[config.mk]
export PLATFORM = ihp-sg13g2
export DESIGN_NAME = pipe_stage_skid_reg
export DESIGN_NICKNAME = d
export VERILOG_FILES = /design/src/rtl/pipe_stage_skid_reg_pkg.sv /design/src/rtl/pipe_perf_cnt.sv /design/src/rtl/pipe_stage_skid_reg.sv
export SDC_FILE = /design/constraint.sdc
export NUM_CORES = 1
export LEC_CHECK = 0
export ABC_AREA = 0
export BUFFER_PORTS_ARGS = -buffer_cell sg13g2_buf_2
export CORE_ASPECT_RATIO = 0.7
export CORE_MARGIN = 25
export CORE_UTILIZATION = 39
export CTS_BUF_LIST = sg13g2_buf_8
export DETAILED_ROUTE_END_ITERATION = 8
export GPL_ROUTABILITY_DRIVEN = 1
export SLEW_MARGIN = 10
export SYNTH_ARGS = -nofsm -noshare
export SYNTH_HDL_FRONTEND = slang
export SYNTH_SLANG_ARGS = --single-unit
[constraint.sdc]
create_clock -name clk -period 3.3 [get_ports clk]
set_input_delay 0.495 -clock clk [delete_from_list [all_inputs] [get_ports clk]]
set_output_delay 0.495 -clock clk [all_outputs]
set_load 0.1 [all_outputs]
[src/rtl/pipe_stage_skid_reg_pkg.sv]
// rtl/pipe_stage_skid_reg_pkg.sv - state codes and MEM/WB packing widths for the skid pipeline stage
package pipe_stage_skid_reg_pkg;

    typedef enum logic [1:0] {
        ST_EMPTY = 2'b00,
        ST_ONE   = 2'b01,
        ST_FULL  = 2'b10
    } state_e;

    // MEM/WB payload packing: {PcAddOne, AluOut, DmResult}
    localparam int DM_RESULT_W  = 32;
    localparam int DM_RESULT_LO = 0;
    localparam int ALU_OUT_W    = 32;
    localparam int ALU_OUT_LO   = DM_RESULT_LO + DM_RESULT_W;
    localparam int PC_ADD_ONE_W = 32;
    localparam int PC_ADD_ONE_LO = ALU_OUT_LO + ALU_OUT_W;
    localparam int MEMWB_DATA_W = PC_ADD_ONE_LO + PC_ADD_ONE_W;

    // MEM/WB control packing: {LType, Rw, WbSel, RfWr}
    localparam int RF_WR_LO  = 0;
    localparam int WB_SEL_LO = 1;
    localparam int WB_SEL_W  = 2;
    localparam int RW_LO     = WB_SEL_LO + WB_SEL_W;
    localparam int RW_W      = 5;
    localparam int LTYPE_LO  = RW_LO + RW_W;
    localparam int LTYPE_W   = 8;
    localparam int MEMWB_CTRL_W = LTYPE_LO + LTYPE_W;

endpackage

[src/rtl/pipe_perf_cnt.sv]
// rtl/pipe_perf_cnt.sv - saturating event counter; exists only when PIPE_PERF_CNT_EN is defined
`ifdef PIPE_PERF_CNT_EN
module pipe_perf_cnt #(
    parameter int W = 32
) (
    input  logic         clk,
    input  logic         rst_n,
    input  logic         en,
    input  logic         clr,
    output logic [W-1:0] cnt
);

    always_ff @(posedge clk or negedge rst_n) begin
        if (!rst_n) begin
            cnt <= '0;
        end else if (clr) begin
            cnt <= '0;
        end else if (en && (cnt != {W{1'b1}})) begin
            cnt <= cnt + 1'b1;
        end
    end

endmodule
`endif

[src/rtl/pipe_stage_skid_reg.sv]
// rtl/pipe_stage_skid_reg.sv - valid/ready pipeline register with 2-entry skid and sync flush
// Optional perf counters (stall_cnt/flush_cnt) under PIPE_PERF_CNT_EN.
module pipe_stage_skid_reg
    import pipe_stage_skid_reg_pkg::*;
#(
    parameter int DATA_W = 96,
    parameter int CTRL_W = 16
`ifdef PIPE_PERF_CNT_EN
    ,
    parameter int CNT_W  = 32
`endif
) (
    input  logic              clk,
    input  logic              rst_n,
    input  logic              flush,
    input  logic              in_valid,
    output logic              in_ready,
    input  logic [DATA_W-1:0] in_data,
    input  logic [CTRL_W-1:0] in_ctrl,
    output logic              out_valid,
    input  logic              out_ready,
    output logic [DATA_W-1:0] out_data,
    output logic [CTRL_W-1:0] out_ctrl
`ifdef PIPE_PERF_CNT_EN
    ,
    output logic [CNT_W-1:0]  stall_cnt,
    output logic [CNT_W-1:0]  flush_cnt
`endif
);

    state_e            state;
    state_e            stateNxt;
    logic [DATA_W-1:0] mainData;
    logic [CTRL_W-1:0] mainCtrl;
    logic [DATA_W-1:0] skidData;
    logic [CTRL_W-1:0] skidCtrl;
    logic              acc;
    logic              pop;
    logic              loadMainIn;
    logic              loadMainSkid;
    logic              loadSkid;

    assign acc = in_valid & in_ready;
    assign pop = out_valid & out_ready;

    always_ff @(posedge clk or negedge rst_n) begin
        if (!rst_n) begin
            state <= ST_EMPTY;
        end else begin
            state <= stateNxt;
        end
    end

    always_comb begin
        stateNxt = state;
        case (state)
            ST_EMPTY: if (acc) stateNxt = ST_ONE;
            ST_ONE: begin
                if (acc && !pop)      stateNxt = ST_FULL;
                else if (!acc && pop) stateNxt = ST_EMPTY;
            end
            ST_FULL:  if (pop) stateNxt = ST_ONE;
            default:  stateNxt = ST_EMPTY;
        endcase
        // Flush overrides any accept/pop in the same cycle.
        if (flush) stateNxt = ST_EMPTY;
    end

    // in_ready depends only on the state flop, never on out_ready.
    always_comb begin
        in_ready  = (state != ST_FULL);
        out_valid = (state != ST_EMPTY);
        out_data  = mainData;
        out_ctrl  = out_valid ? mainCtrl : '0;
    end

    always_comb begin
        loadMainIn   = !flush && acc && ((state == ST_EMPTY) || ((state == ST_ONE) && pop));
        loadSkid     = !flush && acc && (state == ST_ONE) && !pop;
        loadMainSkid = !flush && pop && (state == ST_FULL);
    end

    always_ff @(posedge clk or negedge rst_n) begin
        if (!rst_n) begin
            mainData <= '0;
            mainCtrl <= '0;
            skidData <= '0;
            skidCtrl <= '0;
        end else begin
            if (loadMainIn) begin
                mainData <= in_data;
                mainCtrl <= in_ctrl;
            end else if (loadMainSkid) begin
                mainData <= skidData;
                mainCtrl <= skidCtrl;
            end
            if (loadSkid) begin
                skidData <= in_data;
                skidCtrl <= in_ctrl;
            end
        end
    end

`ifdef PIPE_PERF_CNT_EN
    pipe_perf_cnt #(.W(CNT_W)) u_stall_cnt (
        .clk   (clk),
        .rst_n (rst_n),
        .en    (out_valid & ~out_ready),
        .clr   (1'b0),
        .cnt   (stall_cnt)
    );

    // A flush only counts when it actually kills a held entry.
    pipe_perf_cnt #(.W(CNT_W)) u_flush_cnt (
        .clk   (clk),
        .rst_n (rst_n),
        .en    (flush & out_valid),
        .clr   (1'b0),
        .cnt   (flush_cnt)
    );
`endif

endmodule

[ihp-sg13g2_excerpts/config.mk]
# Some lines of ihp-sg13g2/config.mk
# The design's config.mk overrides what is set with ?=.
export DONT_USE_CELLS += \
sg13g2_lgcp_1 \
sg13g2_sighold \
sg13g2_slgcp_1 \
sg13g2_dfrbp_2
export IO_PLACER_V ?= Metal2
export IO_PLACER_H ?= Metal3
export MIN_ROUTING_LAYER    ?= Metal2
export MAX_ROUTING_LAYER    ?= Metal5
[ihp-sg13g2_excerpts/tech.lef]
# Some lines of ihp-sg13g2/lef/sg13g2_tech.lef
LAYER Metal2
  TYPE ROUTING ;
  DIRECTION VERTICAL ;
  PITCH 0.48 ;
  WIDTH 0.20 ;
END Metal2
LAYER Metal3
  TYPE ROUTING ;
  DIRECTION HORIZONTAL ;
  PITCH 0.42 ;
  WIDTH 0.20 ;
END Metal3
LAYER Metal4
  TYPE ROUTING ;
  DIRECTION VERTICAL ;
  PITCH 0.48 ;
  WIDTH 0.20 ;
END Metal4
LAYER Metal5
  TYPE ROUTING ;
  DIRECTION HORIZONTAL ;
  PITCH 0.42 ;
  WIDTH 0.20 ;
END Metal5
# Some lines of ihp-sg13g2/lef/sg13g2_stdcell.lef
SITE CoreSite
  CLASS CORE ;
  SIZE 0.48 BY 3.78 ;
END CoreSite
[ihp-sg13g2_excerpts/setRC.tcl]
# Some lines of ihp-sg13g2/setRC.tcl
# kohm/um and pF/um, for estimates until the routed wires are extracted.
set_layer_rc -layer Metal2 -resistance 2.53519E-03 -capacitance 1.69121E-04
set_layer_rc -layer Metal3 -resistance 1.54329E-03 -capacitance 1.82832E-04
set_layer_rc -layer Metal4 -resistance 6.31424E-04 -capacitance 1.66454E-04
set_layer_rc -layer Metal5 -resistance 6.84051E-04 -capacitance 8.57431E-05
set_wire_rc -signal -resistance 2.07259E-03 -capacitance 1.73072E-04
set_wire_rc -clock -resistance 2.48603E-03 -capacitance 1.44812E-04
[ihp-sg13g2_excerpts/cells.lib]
/* An excerpt, not the whole library; the values are those that the flow read. Cells: for some kinds
   of gate, the type with the most instances after synthesis of the first run. Some cells of the
   worst setup path after synthesis of the first run are included. Delay tables are given for some
   arcs of that path, cut to the rows and columns near its slews and loads. Further tables are
   examples, with their first few index points only. Other cells, attributes and tables are omitted.
   */
/* ihp-sg13g2/lib/sg13g2_stdcell_typ_1p20V_25C.lib */
library (sg13g2_stdcell_typ_1p20V_25C) {
  delay_model : table_lookup;
  capacitive_load_unit (1,pf);
  leakage_power_unit : "1pW";
  time_unit : "1ns";
  voltage_unit : "1V";
  input_threshold_pct_fall : 50;
  input_threshold_pct_rise : 50;
  nom_temperature : 25;
  nom_voltage : 1.2;
  output_threshold_pct_fall : 50;
  output_threshold_pct_rise : 50;
  slew_lower_threshold_pct_fall : 20;
  slew_lower_threshold_pct_rise : 20;
  slew_upper_threshold_pct_fall : 80;
  slew_upper_threshold_pct_rise : 80;
  operating_conditions (sg13g2_stdcell_typ_1p20V_25C) {
    process : 1;
    temperature : 25;
    voltage : 1.2;
  }
  power_lut_template (POWER_7x7ds1) {
    variable_1 : input_transition_time;
    variable_2 : total_output_net_capacitance;
  }
  lu_table_template (TIMING_DELAY_7x7ds1) {
    variable_1 : input_net_transition;
    variable_2 : total_output_net_capacitance;
  }
  power_lut_template (passive_POWER_7x1ds1) {
    variable_1 : input_transition_time;
  }
  cell (sg13g2_a22oi_1) {
    area : 10.8486;
    cell_leakage_power : 138.865;
    pin (Y) {
      direction : "output";
      function : "!((A1*A2)+(B1*B2))";
    }
    pin (A1) {
      direction : "input";
      capacitance : 0.00310361;
      rise_capacitance : 0.00308057;
      fall_capacitance : 0.00312665;
    }
    pin (A2) {
      direction : "input";
      capacitance : 0.00309569;
      rise_capacitance : 0.00314706;
      fall_capacitance : 0.00304433;
    }
    pin (B1) {
      direction : "input";
      capacitance : 0.00303787;
      rise_capacitance : 0.00317505;
      fall_capacitance : 0.0029007;
    }
    pin (B2) {
      direction : "input";
      capacitance : 0.00301539;
      rise_capacitance : 0.00307879;
      fall_capacitance : 0.002952;
    }
  }
  cell (sg13g2_buf_1) {
    area : 7.2576;
    pin (X) {
      direction : "output";
      function : "A";
      timing () {
        related_pin : "A";
        timing_sense : positive_unate;
        timing_type : combinational;
        cell_fall (TIMING_DELAY_7x7ds1) {
          index_1 ("0.0186, 0.0966");
          index_2 ("0.0234, 0.039");
          values ( \
            "0.107891, 0.142774", \
            "0.142136, 0.177085" \
          );
        }
      }
    }
    pin (A) {
      direction : "input";
      capacitance : 0.00226339;
      rise_capacitance : 0.00229273;
      fall_capacitance : 0.00223405;
    }
  }
  cell (sg13g2_buf_4) {
    area : 14.5152;
    pin (X) {
      direction : "output";
      function : "A";
      timing () {
        related_pin : "A";
        timing_sense : positive_unate;
        timing_type : combinational;
        cell_rise (TIMING_DELAY_7x7ds1) {
          index_1 ("0.0186, 0.0966");
          index_2 ("0.001, 0.0936");
          values ( \
            "0.0708627, 0.146472", \
            "0.112562, 0.189354" \
          );
        }
      }
    }
    pin (A) {
      direction : "input";
      capacitance : 0.00370215;
      rise_capacitance : 0.0038592;
      fall_capacitance : 0.00354511;
    }
  }
  cell (sg13g2_dfrbpq_1) {
    area : 48.9888;
    cell_leakage_power : 510.516;
    pin (Q) {
      direction : "output";
      function : "IQ";
      timing () {
        related_pin : "CLK";
        timing_sense : non_unate;
        timing_type : rising_edge;
        cell_rise (TIMING_DELAY_7x7ds1) {
          index_1 ("0.0186, 0.0966");
          index_2 ("0.001, 0.0234, 0.039");
          values ( \
            "0.156312, 0.221556, 0.264872", \
            "0.193883, 0.259702, 0.303134" \
          );
        }
      }
    }
    pin (CLK) {
      direction : "input";
      capacitance : 0.00276968;
      rise_capacitance : 0.00296935;
      fall_capacitance : 0.00253673;
      internal_power () {
        rise_power (passive_POWER_7x1ds1) {
          index_1 ("0.0186, 0.0966");
          values ( \
            "0.0110468, 0.0106605" \
          );
        }
      }
    }
    pin (D) {
      direction : "input";
      capacitance : 0.00141962;
      rise_capacitance : 0.00140953;
      fall_capacitance : 0.00142972;
    }
    pin (RESET_B) {
      direction : "input";
      capacitance : 0.00508666;
      rise_capacitance : 0.00509659;
      fall_capacitance : 0.00507838;
    }
    ff (IQ,IQN) {
      clear : "RESET_B'";
      clocked_on : "CLK";
      next_state : "D";
    }
  }
  cell (sg13g2_inv_1) {
    area : 5.4432;
    cell_leakage_power : 63.0032;
    pin (Y) {
      direction : "output";
      function : "!(A)";
    }
    pin (A) {
      direction : "input";
      capacitance : 0.00286745;
      rise_capacitance : 0.0029192;
      fall_capacitance : 0.00281571;
    }
  }
  cell (sg13g2_mux2_1) {
    area : 18.144;
    cell_leakage_power : 246.339;
    pin (X) {
      direction : "output";
      function : "(!S*A0)+(S*A1)";
      internal_power () {
        related_pin : "S";
        rise_power (POWER_7x7ds1) {
          index_1 ("0.0186, 0.0966");
          index_2 ("0.001, 0.0234, 0.039");
          values ( \
            "0.00907677, 0.00945737, 0.00948487", \
            "0.00898543, 0.00934673, 0.00940513" \
          );
        }
      }
    }
    pin (A0) {
      direction : "input";
      capacitance : 0.00278055;
      rise_capacitance : 0.00282301;
      fall_capacitance : 0.00273808;
    }
    pin (A1) {
      direction : "input";
      capacitance : 0.00288461;
      rise_capacitance : 0.0029269;
      fall_capacitance : 0.00284232;
    }
    pin (S) {
      direction : "input";
      capacitance : 0.00505031;
      rise_capacitance : 0.00509659;
      fall_capacitance : 0.00500403;
    }
  }
  cell (sg13g2_nor2_1) {
    area : 7.2576;
    pin (Y) {
      direction : "output";
      function : "!(A+B)";
      timing () {
        related_pin : "B";
        timing_sense : negative_unate;
        timing_type : combinational;
        cell_rise (TIMING_DELAY_7x7ds1) {
          index_1 ("0.0186, 0.0966");
          index_2 ("0.039, 0.0648, 0.108, 0.18");
          values ( \
            "0.257977, 0.406183, 0.654438, 1.06774", \
            "0.293381, 0.442158, 0.690831, 1.10461" \
          );
        }
        cell_fall (TIMING_DELAY_7x7ds1) {
          index_1 ("0.0186, 0.0966");
          index_2 ("0.001, 0.0234");
          values ( \
            "0.0219387, 0.0737406", \
            "0.0431965, 0.119781" \
          );
        }
      }
    }
    pin (A) {
      direction : "input";
      capacitance : 0.00304068;
      rise_capacitance : 0.00301218;
      fall_capacitance : 0.00306918;
    }
    pin (B) {
      direction : "input";
      capacitance : 0.00291906;
      rise_capacitance : 0.00299277;
      fall_capacitance : 0.00284534;
    }
  }
  cell (sg13g2_o21ai_1) {
    area : 9.072;
    cell_leakage_power : 126.64;
    pin (Y) {
      direction : "output";
      function : "!((A1+A2)*B1)";
    }
    pin (A1) {
      direction : "input";
      capacitance : 0.00337155;
      rise_capacitance : 0.00346418;
      fall_capacitance : 0.00327892;
    }
    pin (A2) {
      direction : "input";
      capacitance : 0.0033406;
      rise_capacitance : 0.00352754;
      fall_capacitance : 0.00315366;
    }
    pin (B1) {
      direction : "input";
      capacitance : 0.00320963;
      rise_capacitance : 0.00329962;
      fall_capacitance : 0.00311964;
    }
  }
}
== The excerpt's cells in the synthesized netlist of the first run ==
Cells by type
  dfrbpq_1: count 226, total area 11071.5 sq um
  mux2_1: count 117, total area 2122.8 sq um
  o21ai_1: count 112, total area 1016.1 sq um
  inv_1: count 112, total area 609.6 sq um
  a22oi_1: count 110, total area 1193.3 sq um
  nor2_1: count 17, total area 123.4 sq um
  buf_4: count 14, total area 203.2 sq um
  buf_1: count 7, total area 50.8 sq um
  other types (10): count 45, total area 577.0 sq um
  all cells: count 760, total area 16967.7 sq um

== Slew, load and delay along the worst setup path after synthesis of the first run ==
No wires, ideal clock.
Launch
  path kind: reg2out
  launch clock arrival: 0.0000 ns
Arc by arc
  dfrbpq_1: pins CLK->Q, transitions rise->rise, input transition 0.0000 ns, load 0.0039 pF, arc delay 0.1557 ns
  buf_4: pins A->X, transitions rise->rise, input transition 0.0281 ns, load 0.0202 pF, arc delay 0.0916 ns
  nor2_1: pins B->Y, transitions rise->fall, input transition 0.0377 ns, load 0.0222 pF, arc delay 0.0818 ns
  buf_1: pins A->X, transitions fall->fall, input transition 0.0850 ns, load 0.0284 pF, arc delay 0.1483 ns
  nor2_1: pins B->Y, transitions fall->rise, input transition 0.0952 ns, load 0.1000 pF, arc delay 0.6441 ns
At the end point
  data arrival time: 1.1215 ns
  data required time: 2.8050 ns
  slack: 1.6835 ns

==> results of run 1 <==
## sequential cells by signal (all words and copies together), names as in the netlist
register,flops
out_data,96
skidData,96
mainCtrl,16
skidCtrl,16
state,2
## stage by stage
| step | hold slack, ns | area (um^2) |
|---|---|---|
| 6_report | 0.295 | 20200 |
| 3_5_place_dp | 0.290 | 19200 |
| 5_1_grt | 0.312 | 20200 |
| 3_3_place_gp | 0.288 | 19200 |
| 2_1_floorplan | 0.279 | 17000 |
| 4_1_cts | 0.300 | 20200 |
## cells by family after synthesis
group,Yosys count,synth area share
multiplexers,117,0.125
AND/OR/NAND/NOR,28,0.0138
flip-flops,226,0.653
buffers and inverters,166,0.0778
AO/OA/AOI/OAI,223,0.131
## worst paths after layout
| check | slack [ns] | cells after the start | to | from |
|---|---|---|---|---|
| min in group asynchronous | 0.51 | 1 | out_data[37]$_DFFE_PN0P_ | rst_n |
| min reg2reg | 0.30 | 2 | out_data[3]$_DFFE_PN0P_ | out_data[3]$_DFFE_PN0P_ |
| max | 1.17 | 5 | out_ctrl[11] | state[0]$_DFFE_PN0P_ |
| max in group asynchronous | 1.83 | 5 | skidData[71]$_DFFE_PN0P_ | rst_n |
| min | 0.30 | 2 | out_data[3]$_DFFE_PN0P_ | out_data[3]$_DFFE_PN0P_ |
| max reg2reg | 1.33 | 6 | skidData[53]$_DFFE_PN0P_ | state[0]$_DFFE_PN0P_ |
## cell usage after synthesis
cell | n | area share
sg13g2_dfrbpq_1 | 226 | 0.65
sg13g2_buf_8 | 11 | 0.015
sg13g2_nor3_1 | 3 | 0.0016
sg13g2_buf_4 | 14 | 0.012
sg13g2_o21ai_1 | 112 | 0.060
sg13g2_nor2b_1 | 3 | 0.0016
sg13g2_buf_2 | 21 | 0.011
sg13g2_mux2_1 | 117 | 0.13
sg13g2_nor2_1 | 17 | 0.0073
sg13g2_inv_2 | 1 | 0.00043
sg13g2_or2_1 | 1 | 0.00053
sg13g2_nor2b_2 | 1 | 0.00075
sg13g2_nor3_2 | 1 | 0.00096
sg13g2_a22oi_1 | 110 | 0.070
sg13g2_a21oi_1 | 1 | 0.00053
sg13g2_buf_1 | 7 | 0.0030
sg13g2_inv_1 | 112 | 0.036
sg13g2_nand2b_1 | 2 | 0.0011
## worst max-delay path, stage by stage, from the launching register on
cell and delay (ns):
sg13g2_dfrbpq_1 0.23, sg13g2_nor2_1 0.41, sg13g2_buf_1 0.29, sg13g2_buf_1 0.16
sg13g2_nor2_1 0.05, sg13g2_buf_2 0.19
## power breakdown
part | switching [mW] | internal (mW) | total [mW]
clock | 0.701 | 0.921 | 1.62
sequential | 0.200 | 4.50 | 4.70
combinational | 1.07 | 0.435 | 1.51
## metal layers
layer	up-vias	part of all wire	GRT usage
Metal4	0	0.0094	0.000886
Metal5	-	0	0
Metal1	3489	-	-
Metal3	53	0.51	0.132
Metal2	3091	0.48	0.149
## final cells by class
| type | instances | area, um^2 |
|---|---|---|
| inverter | 113 | 617 |
| clock buffer | 41 | 967 |
| fill | 2410 | 22100 |
| clock inverter | 1 | 18.1 |
| timing repair buffer | 343 | 2920 |
| sequential | 226 | 11100 |
| multi-input combinational | 368 | 4580 |
==> impl_summary.txt, run 1 <==
----------------------------------------------------
[Clock network]
  Maximum root-to-sink buffer count ... 3
  CTS tree ... done
  CTS Hold Bufs ... 0
  Cts repair resizes ... 0
  Setup Buffers After CTS ... 0
  CTS Buf Count ... 38
  Clock latency on the worst-skew pair ... around 0.28 ns
  Buffer cell driving the clock tree root ... sg13g2_buf_8
  Number of sinks driven by the clock tree ... roughly 230
  H-tree lvl count ... 3
  Clock input transition at the sequential cells of the worst setup and hold paths ... ~0.030 ns

[Logic synthesis]
  Synth cell types ... 18
  Total nets after synthesis ... ~880
  Post-synthesis sequential area ratio ... 0.653
  Post-synthesis cell area ... between 15000 and 20000 um^2
  Number of warning messages in the yosys log ... 1
  Post-synthesis register bit count ... around 230
  Gate count after technology mapping ... 760
  Mean area per synthesized cell ... 22.3 um^2

[Timing]
  Endpoints failing setup ... 0
  Final total negative setup slack ... 0 ns
  Peak clock frequency supported by timing ... roughly 0.47 GHz
  Count of final max-slew check failures ... 0
  Worst Setup Slack, final ... roughly 1.2 ns
  Number of max-fanout violations in the final report ... 0
  Final hold vios ... 0
  Clock period minus worst slack ... approximately 2.1 ns
  Unrepaired setup endpoints after global routing ... no
  Final clock skew ... ~0.0067 ns
  Slew at the pin with the worst max-slew slack ... 0.728 ns
  Rel. slew slack ... 0.710
  Share of the clock period used by the worst path ... 0.645

[Routing]
  Routed Metal2 length ... 17.5 mm
  Mean routed wirelength per cell ... ~34 um
  Routed wl Metal3 ... between 15 and 20 mm
  Detailed-route wire length ... between 30 and 40 mm
  Final ANT Viol Nets ... 0
  Drt drc ... 0
  Detailed-route vias per instance ... approximately 6.1
  Count of vias placed by the detailed router ... between 6k and 7k
  Number of detailed-route iterations in the first pass ... 4
  Metal4 WL ... about 350 um
  Number of design-rule violations left by the first detailed-router iteration ... 223

[Floorplan]
  Area of the core ... ~42000 um^2
  Num ports ... around 230
  Number of tapcells ... 0
  Die width ... 299 um
  Core Rows ... 45
  Starting Density ... 0.401
  Total Die Area ... ~67000 um^2
  Vertical die dimension ... 225 um

[Layout]
  Nets ... about 1.2k
  Final Non-Filler Cells ... about 1.1k
  Most frequent standard cell in the layout excluding fill and tap cells ... sg13g2_buf_2
  Utilization after layout ... 0.477
  Layout overhead on the synthesized area ... 18.8%
  Leading cell types in the layout, fill and taps excluded ... 232 x sg13g2_buf_2, 226 x sg13g2_dfrbpq_1, 117 x sg13g2_mux2_1
  Antenna diode count ... 0
  Share of cells above drive strength 1 ... 0.255

[Global routing]
  Number of antenna violations at the first check in global routing ... 0
  First-pass GRT wire length ... 54.7 mm
  Overall global routing resource usage ... 0.0703
  Leftover overflow at the end of global routing ... 0
  Pin count of the biggest net entering global routing ... 9
  Vias in the first global route ... 7606

[Setup path]
  Crit. End Element ... primary output
  Worst path arrival time ... ~1.6 ns
  WP data required ... about 2.8 ns
  Startpoint Class ... flip-flop
  Crit Path Max Fanout ... 8
  Class of the most critical setup path ... flip-flop to primary output

[Placement]
  Final Wtd Congestion ... about 0.56
  Dpl ws ... 1.01 ns
  Final HPWL from detailed placement ... ~29 mm
  Port buffer count ... 230
  Inst Count DP ... 1050

[Flow run]
  Max-capacitance violation count ... 0

[Pwr]
  Areal power density over the cells ... 388 nW/um^2
  Maximum vdd drop ... 0.00863 V
  Static leakage ... 1510 nW
  Total power of the final layout ... 7.83 mW

[Outcome]
  Outcome ... completed

[Min path]
  Class of the most critical hold timing path ... flip-flop to flip-flop

----------------------------------------------------
(Power assumes the default switching activity.)
==> inputs of run 2 (changes only) <==
==> constraint.sdc (replaced) <==
create_clock -name clk -period 1.7 [get_ports clk]
set_input_delay 0.255 -clock clk [delete_from_list [all_inputs] [get_ports clk]]
set_output_delay 0.255 -clock clk [all_outputs]
set_load 0.1 [all_outputs]
==> run 2 against run 1 <==
Worst setup slack got worse by 1.0 ns. Routed wire length fell by 0.63%. Cell area rose by 3.2%.
==> impl_summary.txt, run 2 (synthesis results as in run 1) <==
----------------------------------------------------
[Routing]
  Metal4 WL ... 144 um (-58%)
  Mean routed wirelength per cell ... 32.9 um (-2.2%)
  Routed Metal2 length ... 17.3 mm (-1.1%)
  Detailed-route vias per instance ... 5.97 (-1.7%)
  Detailed-route wire length ... 36.4 mm (-0.63%)
  Number of design-rule violations left by the first detailed-router iteration ... 246 (+10%)
  Drt drc ... 0 (unchanged)
  Final ANT Viol Nets ... 0 (unchanged)
  Number of detailed-route iterations in the first pass ... 4 (unchanged)
  Routed wl Metal3 ... 19.0 mm (+0.87%)
  Count of vias placed by the detailed router ... 6619 (-0.21%)

[Layout]
  Leading cell types in the layout, fill and taps excluded ... 238 x sg13g2_buf_2, 226 x sg13g2_dfrbpq_1, 117 x sg13g2_mux2_1
  Layout overhead on the synthesized area ... 22.6%
  Most frequent standard cell in the layout excluding fill and tap cells ... sg13g2_buf_2
  Number of filler instances in the final layout ... 2324 (-3.6%)
  Combined flip-flop and latch cell area ... 11100 um^2 (unchanged)
  Final Non-Filler Cells ... 1109 (+1.6%)
  Antenna diode count ... 0 (unchanged)
  Area of combinational cells with multiple inputs ... 4580 um^2 (about the same)
  Share of cells above drive strength 1 ... 0.276 (+0.0213)
  Final Instance Area ... 20800 um^2 (+3.2%)
  Nets ... 1223 (+1.3%)

[Timing]
  Final clock skew ... 0.00544 ns (-0.00127 ns)
  Rel. slew slack ... 0.899 (+0.190)
  Final hold vios ... 0 (unchanged)
  Share of the clock period used by the worst path ... 0.916
  Count of final max-slew check failures ... 0 (unchanged)
  Slew at the pin with the worst max-slew slack ... 0.253 ns (-0.476 ns)
  Worst Setup Slack, final ... 0.143 ns (-1.03 ns)
  Peak clock frequency supported by timing ... roughly 0.64 GHz
  Endpoints failing setup ... 0 (unchanged)
  Unrepaired setup endpoints after global routing ... yes
  Clock period minus worst slack ... 1.56 ns
  Number of max-fanout violations in the final report ... 0 (unchanged)

[Setup path]
  Worst path arrival time ... 1.30 ns (-0.33 ns)
  Class of the most critical setup path ... flip-flop to primary output
  Crit. End Element ... primary output
  Worst setup path endpoint ... out_ctrl[10]
  End of the worst register-to-register path ... out_data[70]$_DFFE_PN0P_
  Register-to-register setup slack ... 0.33 ns (-1.00 ns)
  Crit Reg-Reg Startpoint ... state[1]$_DFFE_PN0P_
  WP data required ... 1.44 ns (-1.36 ns)
  Startpoint Class ... flip-flop
  Number of cells on the worst reg-to-reg path ... 8 (+2)
  Critical path startpoint ... state[0]$_DFFE_PN0P_
  Crit Path Max Fanout ... 7 (-1)

[Outcome]
  Outcome ... completed

[Pwr]
  Static leakage ... 1490 nW (-0.82%)
  Total power of the final layout ... 15.3 mW (+95%)
  Areal power density over the cells ... 734 nW/um^2 (+89%)
  Maximum vdd drop ... 0.00894 V (+3.6%)

[Clock network]
  CTS Buf Count ... 38 (unchanged)
  Buffer cell driving the clock tree root ... sg13g2_buf_8
  Cts repair resizes ... 0 (unchanged)
  CTS Hold Bufs ... 0 (unchanged)
  Setup Buffers After CTS ... 0 (unchanged)
  Maximum root-to-sink buffer count ... 3 (unchanged)
  Number of sinks driven by the clock tree ... 226 (unchanged)
  Clock latency on the worst-skew pair ... 0.27 ns (about the same)
  Clock input transition at the sequential cells of the worst setup and hold paths ... 0.03 ns (about the same)
  H-tree lvl count ... 3 (unchanged)
  CTS tree ... done

[Flow run]
  Max-capacitance violation count ... 0 (unchanged)

[Placement]
  Port buffer count ... 230 (unchanged)
  Total placed instance area ... 19800 um^2 (+3.3%)
  Inst Count DP ... 1066 (+1.5%)
  Dpl ws ... 0.258 ns (-0.751 ns)
  Final HPWL from detailed placement ... 28.9 mm (+0.25%)
  Final Wtd Congestion ... 0.567 (+0.44%)

[Global routing]
  First-pass GRT wire length ... 54.5 mm (-0.32%)
  Number of antenna violations at the first check in global routing ... 0 (unchanged)
  Pin count of the biggest net entering global routing ... 9 (unchanged)
  Overall global routing resource usage ... 0.0701 (-0.000197)
  Vias in the first global route ... 7617 (+0.14%)
  Leftover overflow at the end of global routing ... 0 (unchanged)

[Floorplan]
  Area of the core ... 42300 um^2 (unchanged)
  Total Die Area ... 67200 um^2 (unchanged)
  Starting Density ... 0.401 (unchanged)
  Die width ... 299 um (unchanged)
  Vertical die dimension ... 225 um (unchanged)
  Number of tapcells ... 0 (unchanged)
  Core Rows ... 45 (unchanged)
  Num ports ... 231 (unchanged)

[Min path]
  Class of the most critical hold timing path ... input port to flip-flop

----------------------------------------------------
-- run 2: stage by stage --
step | setup TNS [ns] | util | hold slack (ns)
after CTS | 0 | 0.492 | 0.117
after floorplan | 0 | - | 0.279
after global placement | 0 | 0.469 | 0.287
final | 0 | 0.492 | 0.140
after detailed placement | 0 | 0.469 | 0.289
after global routing | -0.0109 | 0.492 | 0.117
-- run 2: worst max-delay path: stages, from the launching register on --
cell,delay [ns]
sg13g2_dfrbpq_1,0.24
sg13g2_nor2_1,0.08
sg13g2_buf_2,0.14
sg13g2_buf_1,0.19
sg13g2_nor2_1,0.23
sg13g2_buf_16,0.15
-- run 2: worst min-delay path by stage --
| stage | endpoint | from | slack [ns] | cells after the start |
|---|---|---|---|---|
| final | state[0]$_DFFE_PN0P_ | flush | 0.14 | 2 |
| after global routing | state[0]$_DFFE_PN0P_ | flush | 0.12 | 2 |
| after CTS | state[0]$_DFFE_PN0P_ | flush | 0.12 | 2 |
| after detailed placement | out_data[30]$_DFFE_PN0P_ | out_data[30]$_DFFE_PN0P_ | 0.29 | 2 |
| after global placement | out_data[85]$_DFFE_PN0P_ | out_data[85]$_DFFE_PN0P_ | 0.29 | 2 |
| after floorplan | mainCtrl[0]$_DFFE_PN0P_ | mainCtrl[0]$_DFFE_PN0P_ | 0.28 | 2 |
-- run 2: power breakdown --
part           switching [mW]  internal, mW  total, mW
registers               0.379          8.74       9.12
clock network            1.35          1.79       3.14
logic                    2.10         0.931       3.03
-- run 2: per-layer routing --
metal | GRT usage | vias to the layer above | part of all wire
Metal2 | 0.147 | 3070 | 0.48
Metal4 | 0 | 0 | 0.0040
Metal1 | - | 3521 | -
Metal3 | 0.133 | 28 | 0.52
Metal5 | 0 | - | 0
-- run 2: final cells by class --
cell class / count / area share
Clock buffer: 41 / 0.0465
Clock inverter: 2 / 0.000785
Inverter: 113 / 0.0296
Timing Repair Buffer: 359 / 0.171
Multi-Input combinational cell: 368 / 0.220
Sequential cell: 226 / 0.532
==> inputs of run 3 (changes only) <==
--- a/config.mk
+++ b/config.mk
@@ -8,7 +8,6 @@
 export ABC_AREA = 0
 export BUFFER_PORTS_ARGS = -buffer_cell sg13g2_buf_2
 export CORE_ASPECT_RATIO = 0.7
-export CORE_MARGIN = 25
 export CORE_UTILIZATION = 39
 export CTS_BUF_LIST = sg13g2_buf_8
 export DETAILED_ROUTE_END_ITERATION = 8
==> run 3 against run 2 <==
Worst hold slack lost 0.0037 ns. Highest routed layer unchanged. Non-clock buffer count is the same. Critical path type is now flip-flop to flip-flop. Critical path depth grew 3. Clock power is essentially flat. Clock skew shrank 0.00057 ns. Die area shrank 11%. Via count grew 0.14%. Total power shrank 0.14%. Flip-flop and latch count is the same. Largest cell class unchanged. Cell area grew 0.23%. Maximum frequency grew 6.3%.
==> impl_summary.txt, run 3 (synthesis results as in run 1) <==
----------------------------------------------------
[Outcome]
  Outcome ... completed

[Setup path]
  Register-to-register setup slack ... 0.24 ns (-0.09 ns)
  Crit Reg-Reg Startpoint ... state[1]$_DFFE_PN0P_
  Critical path startpoint ... state[1]$_DFFE_PN0P_
  Crit. End Element ... flip-flop
  Class of the most critical setup path ... flip-flop to flip-flop
  Crit Path Max Fanout ... 8 (+1)
  End of the worst register-to-register path ... out_data[80]$_DFFE_PN0P_
  Startpoint Class ... flip-flop
  Worst path arrival time ... 1.62 ns (+0.32 ns)
  Number of cells on the worst reg-to-reg path ... 8 (unchanged)
  WP data required ... 1.85 ns (+0.41 ns)

[Floorplan]
  Total Die Area ... 59600 um^2 (-11%)
  Die width ... 284 um (-5.0%)
  Starting Density ... 0.401 (unchanged)
  Area of the core ... 42300 um^2 (unchanged)
  Vertical die dimension ... 210 um (-6.7%)
  Num ports ... 231 (unchanged)
  Number of tapcells ... 0 (unchanged)
  Core Rows ... 45 (unchanged)

[Pwr]
  Areal power density over the cells ... 732 nW/um^2 (-0.36%)
  Total power of the final layout ... 15.3 mW (-0.14%)
  Static leakage ... 1490 nW (-0.45%)
  Maximum vdd drop ... 0.0129 V (+44%)

[Global routing]
  Leftover overflow at the end of global routing ... 0 (unchanged)
  First-pass GRT wire length ... 51.8 mm (-5.1%)
  Number of antenna violations at the first check in global routing ... 0 (unchanged)
  Pin count of the biggest net entering global routing ... 9 (unchanged)
  Vias in the first global route ... 7377 (-3.2%)
  Overall global routing resource usage ... 0.0740 (+0.00389)

[Routing]
  Count of vias placed by the detailed router ... 6628 (+0.14%)
  Mean routed wirelength per cell ... 31.2 um (-5.1%)
  Number of design-rule violations left by the first detailed-router iteration ... 212 (-14%)
  Routed Metal2 length ... 17.0 mm (-2.1%)
  Routed wl Metal3 ... 17.4 mm (-8.0%)
  Detailed-route vias per instance ... 5.98 (+0.14%)
  Drt drc ... 0 (unchanged)
  Metal4 WL ... 170 um (+18%)
  Number of detailed-route iterations in the first pass ... 4 (unchanged)
  Detailed-route wire length ... 34.6 mm (-5.1%)
  Final ANT Viol Nets ... 0 (unchanged)

[Placement]
  Dpl ws ... 0.173 ns (-0.0850 ns)
  Final Wtd Congestion ... 0.549 (-3.1%)
  Final HPWL from detailed placement ... 26.8 mm (-7.0%)
  Port buffer count ... 230 (unchanged)
  Inst Count DP ... 1066 (unchanged)
  Total placed instance area ... 19900 um^2 (+0.24%)

[Timing]
  Unrepaired setup endpoints after global routing ... no
  Endpoints failing setup ... 0 (unchanged)
  Final clock skew ... 0.00487 ns (-0.000568 ns)
  Count of final max-slew check failures ... 0 (unchanged)
  Peak clock frequency supported by timing ... 0.683 GHz (+6.3%)
  Slew at the pin with the worst max-slew slack ... 0.297 ns (+0.0442 ns)
  Share of the clock period used by the worst path ... 0.862 (-0.0541)
  Rel. slew slack ... 0.882 (-0.0176)
  Final hold vios ... 0 (unchanged)
  Clock period minus worst slack ... 1.46 ns (-0.0920 ns)
  Final total negative setup slack ... 0 ns (unchanged)
  Worst hold margin ... 0.136 ns (-0.00373 ns)
  Worst Setup Slack, final ... 0.235 ns (+0.0920 ns)
  Number of max-fanout violations in the final report ... 0 (unchanged)

[Clock network]
  Maximum root-to-sink buffer count ... 3 (unchanged)
  Clock latency on the worst-skew pair ... 0.27 ns (about the same)
  Cts repair resizes ... 1 (+1)
  CTS tree ... done
  Buffer cell driving the clock tree root ... sg13g2_buf_8
  Number of sinks driven by the clock tree ... 226 (unchanged)
  Setup Buffers After CTS ... 0 (unchanged)
  Clock input transition at the sequential cells of the worst setup and hold paths ... 0.03 ns (about the same)
  H-tree lvl count ... 3 (unchanged)
  CTS Hold Bufs ... 0 (unchanged)
  CTS Buf Count ... 38 (unchanged)

[Min path]
  Number of stages on the worst hold path ... 2 (unchanged)
  Hold EP ... state[0]$_DFFE_PN0P_
  Worst Min Path Start ... flush
  Class of the most critical hold timing path ... input port to flip-flop

[Layout]
  Share of cells above drive strength 1 ... 0.286 (+0.00992)
  Final Instance Area ... 20900 um^2 (+0.23%)
  Utilization after layout ... 0.493 (+0.00112)
  Antenna diode count ... 0 (unchanged)
  Nets ... 1223 (unchanged)
  Layout overhead on the synthesized area ... 22.9%
  Final Non-Filler Cells ... 1109 (unchanged)
  Most frequent standard cell in the layout excluding fill and tap cells ... sg13g2_buf_2
  Leading cell types in the layout, fill and taps excluded ... 245 x sg13g2_buf_2, 226 x sg13g2_dfrbpq_1, 117 x sg13g2_mux2_1

[Flow run]
  Max-capacitance violation count ... 0 (unchanged)

----------------------------------------------------
## run 3: cell count changes in the layout (fill, tap and decap cells not counted)
cell / change
sg13g2_buf_2: +7
sg13g2_buf_1: -11
sg13g2_buf_16: -1
sg13g2_buf_8: +4
sg13g2_buf_4: +1
## run 3: layer usage
layer / up-vias / global-route usage / share of wire
Metal4: 0 / 0 / 0.0049
Metal2: 3058 / 0.160 / 0.49
Metal5: - / 0 / 0
Metal3: 30 / 0.137 / 0.50
Metal1: 3540 / - / -
## run 3: report_power, final
group	internal [mW]	switching, mW
Combinational	0.936	2.10
Sequential	8.74	0.379
Clock	1.78	1.33
Total	11.5	3.80
## run 3: worst max path at each step
| stage | to | slack, ns |
|---|---|---|
| global route | out_data[82]$_DFFE_PN0P_ | 0.06 |
| detailed placement | out_data[89]$_DFFE_PN0P_ | 0.17 |
| global placement | skidData[77]$_DFFE_PN0P_ | 0.25 |
| floorplan | out_ctrl[10] | 0.32 |
| finish | out_data[80]$_DFFE_PN0P_ | 0.24 |
| CTS | out_data[82]$_DFFE_PN0P_ | 0.18 |
## run 3: area by class of cell
cell class | instances | area, um^2
fill | 2349 | 21400
sequential | 226 | 11100
multi-input combinational | 368 | 4580
timing repair buffer | 359 | 3600
clock buffer | 41 | 967
inverter | 113 | 617
clock inverter | 2 | 16.3
## run 3: worst max-delay path, cell delays in order (launching register included)
cell             delay, ns
sg13g2_dfrbpq_1       0.23
sg13g2_nor2b_2        0.17
sg13g2_inv_2          0.05
sg13g2_nor3_2         0.08
sg13g2_or2_1          0.28
sg13g2_buf_8          0.18
sg13g2_buf_4          0.10
sg13g2_buf_1          0.17
sg13g2_o21ai_1        0.08
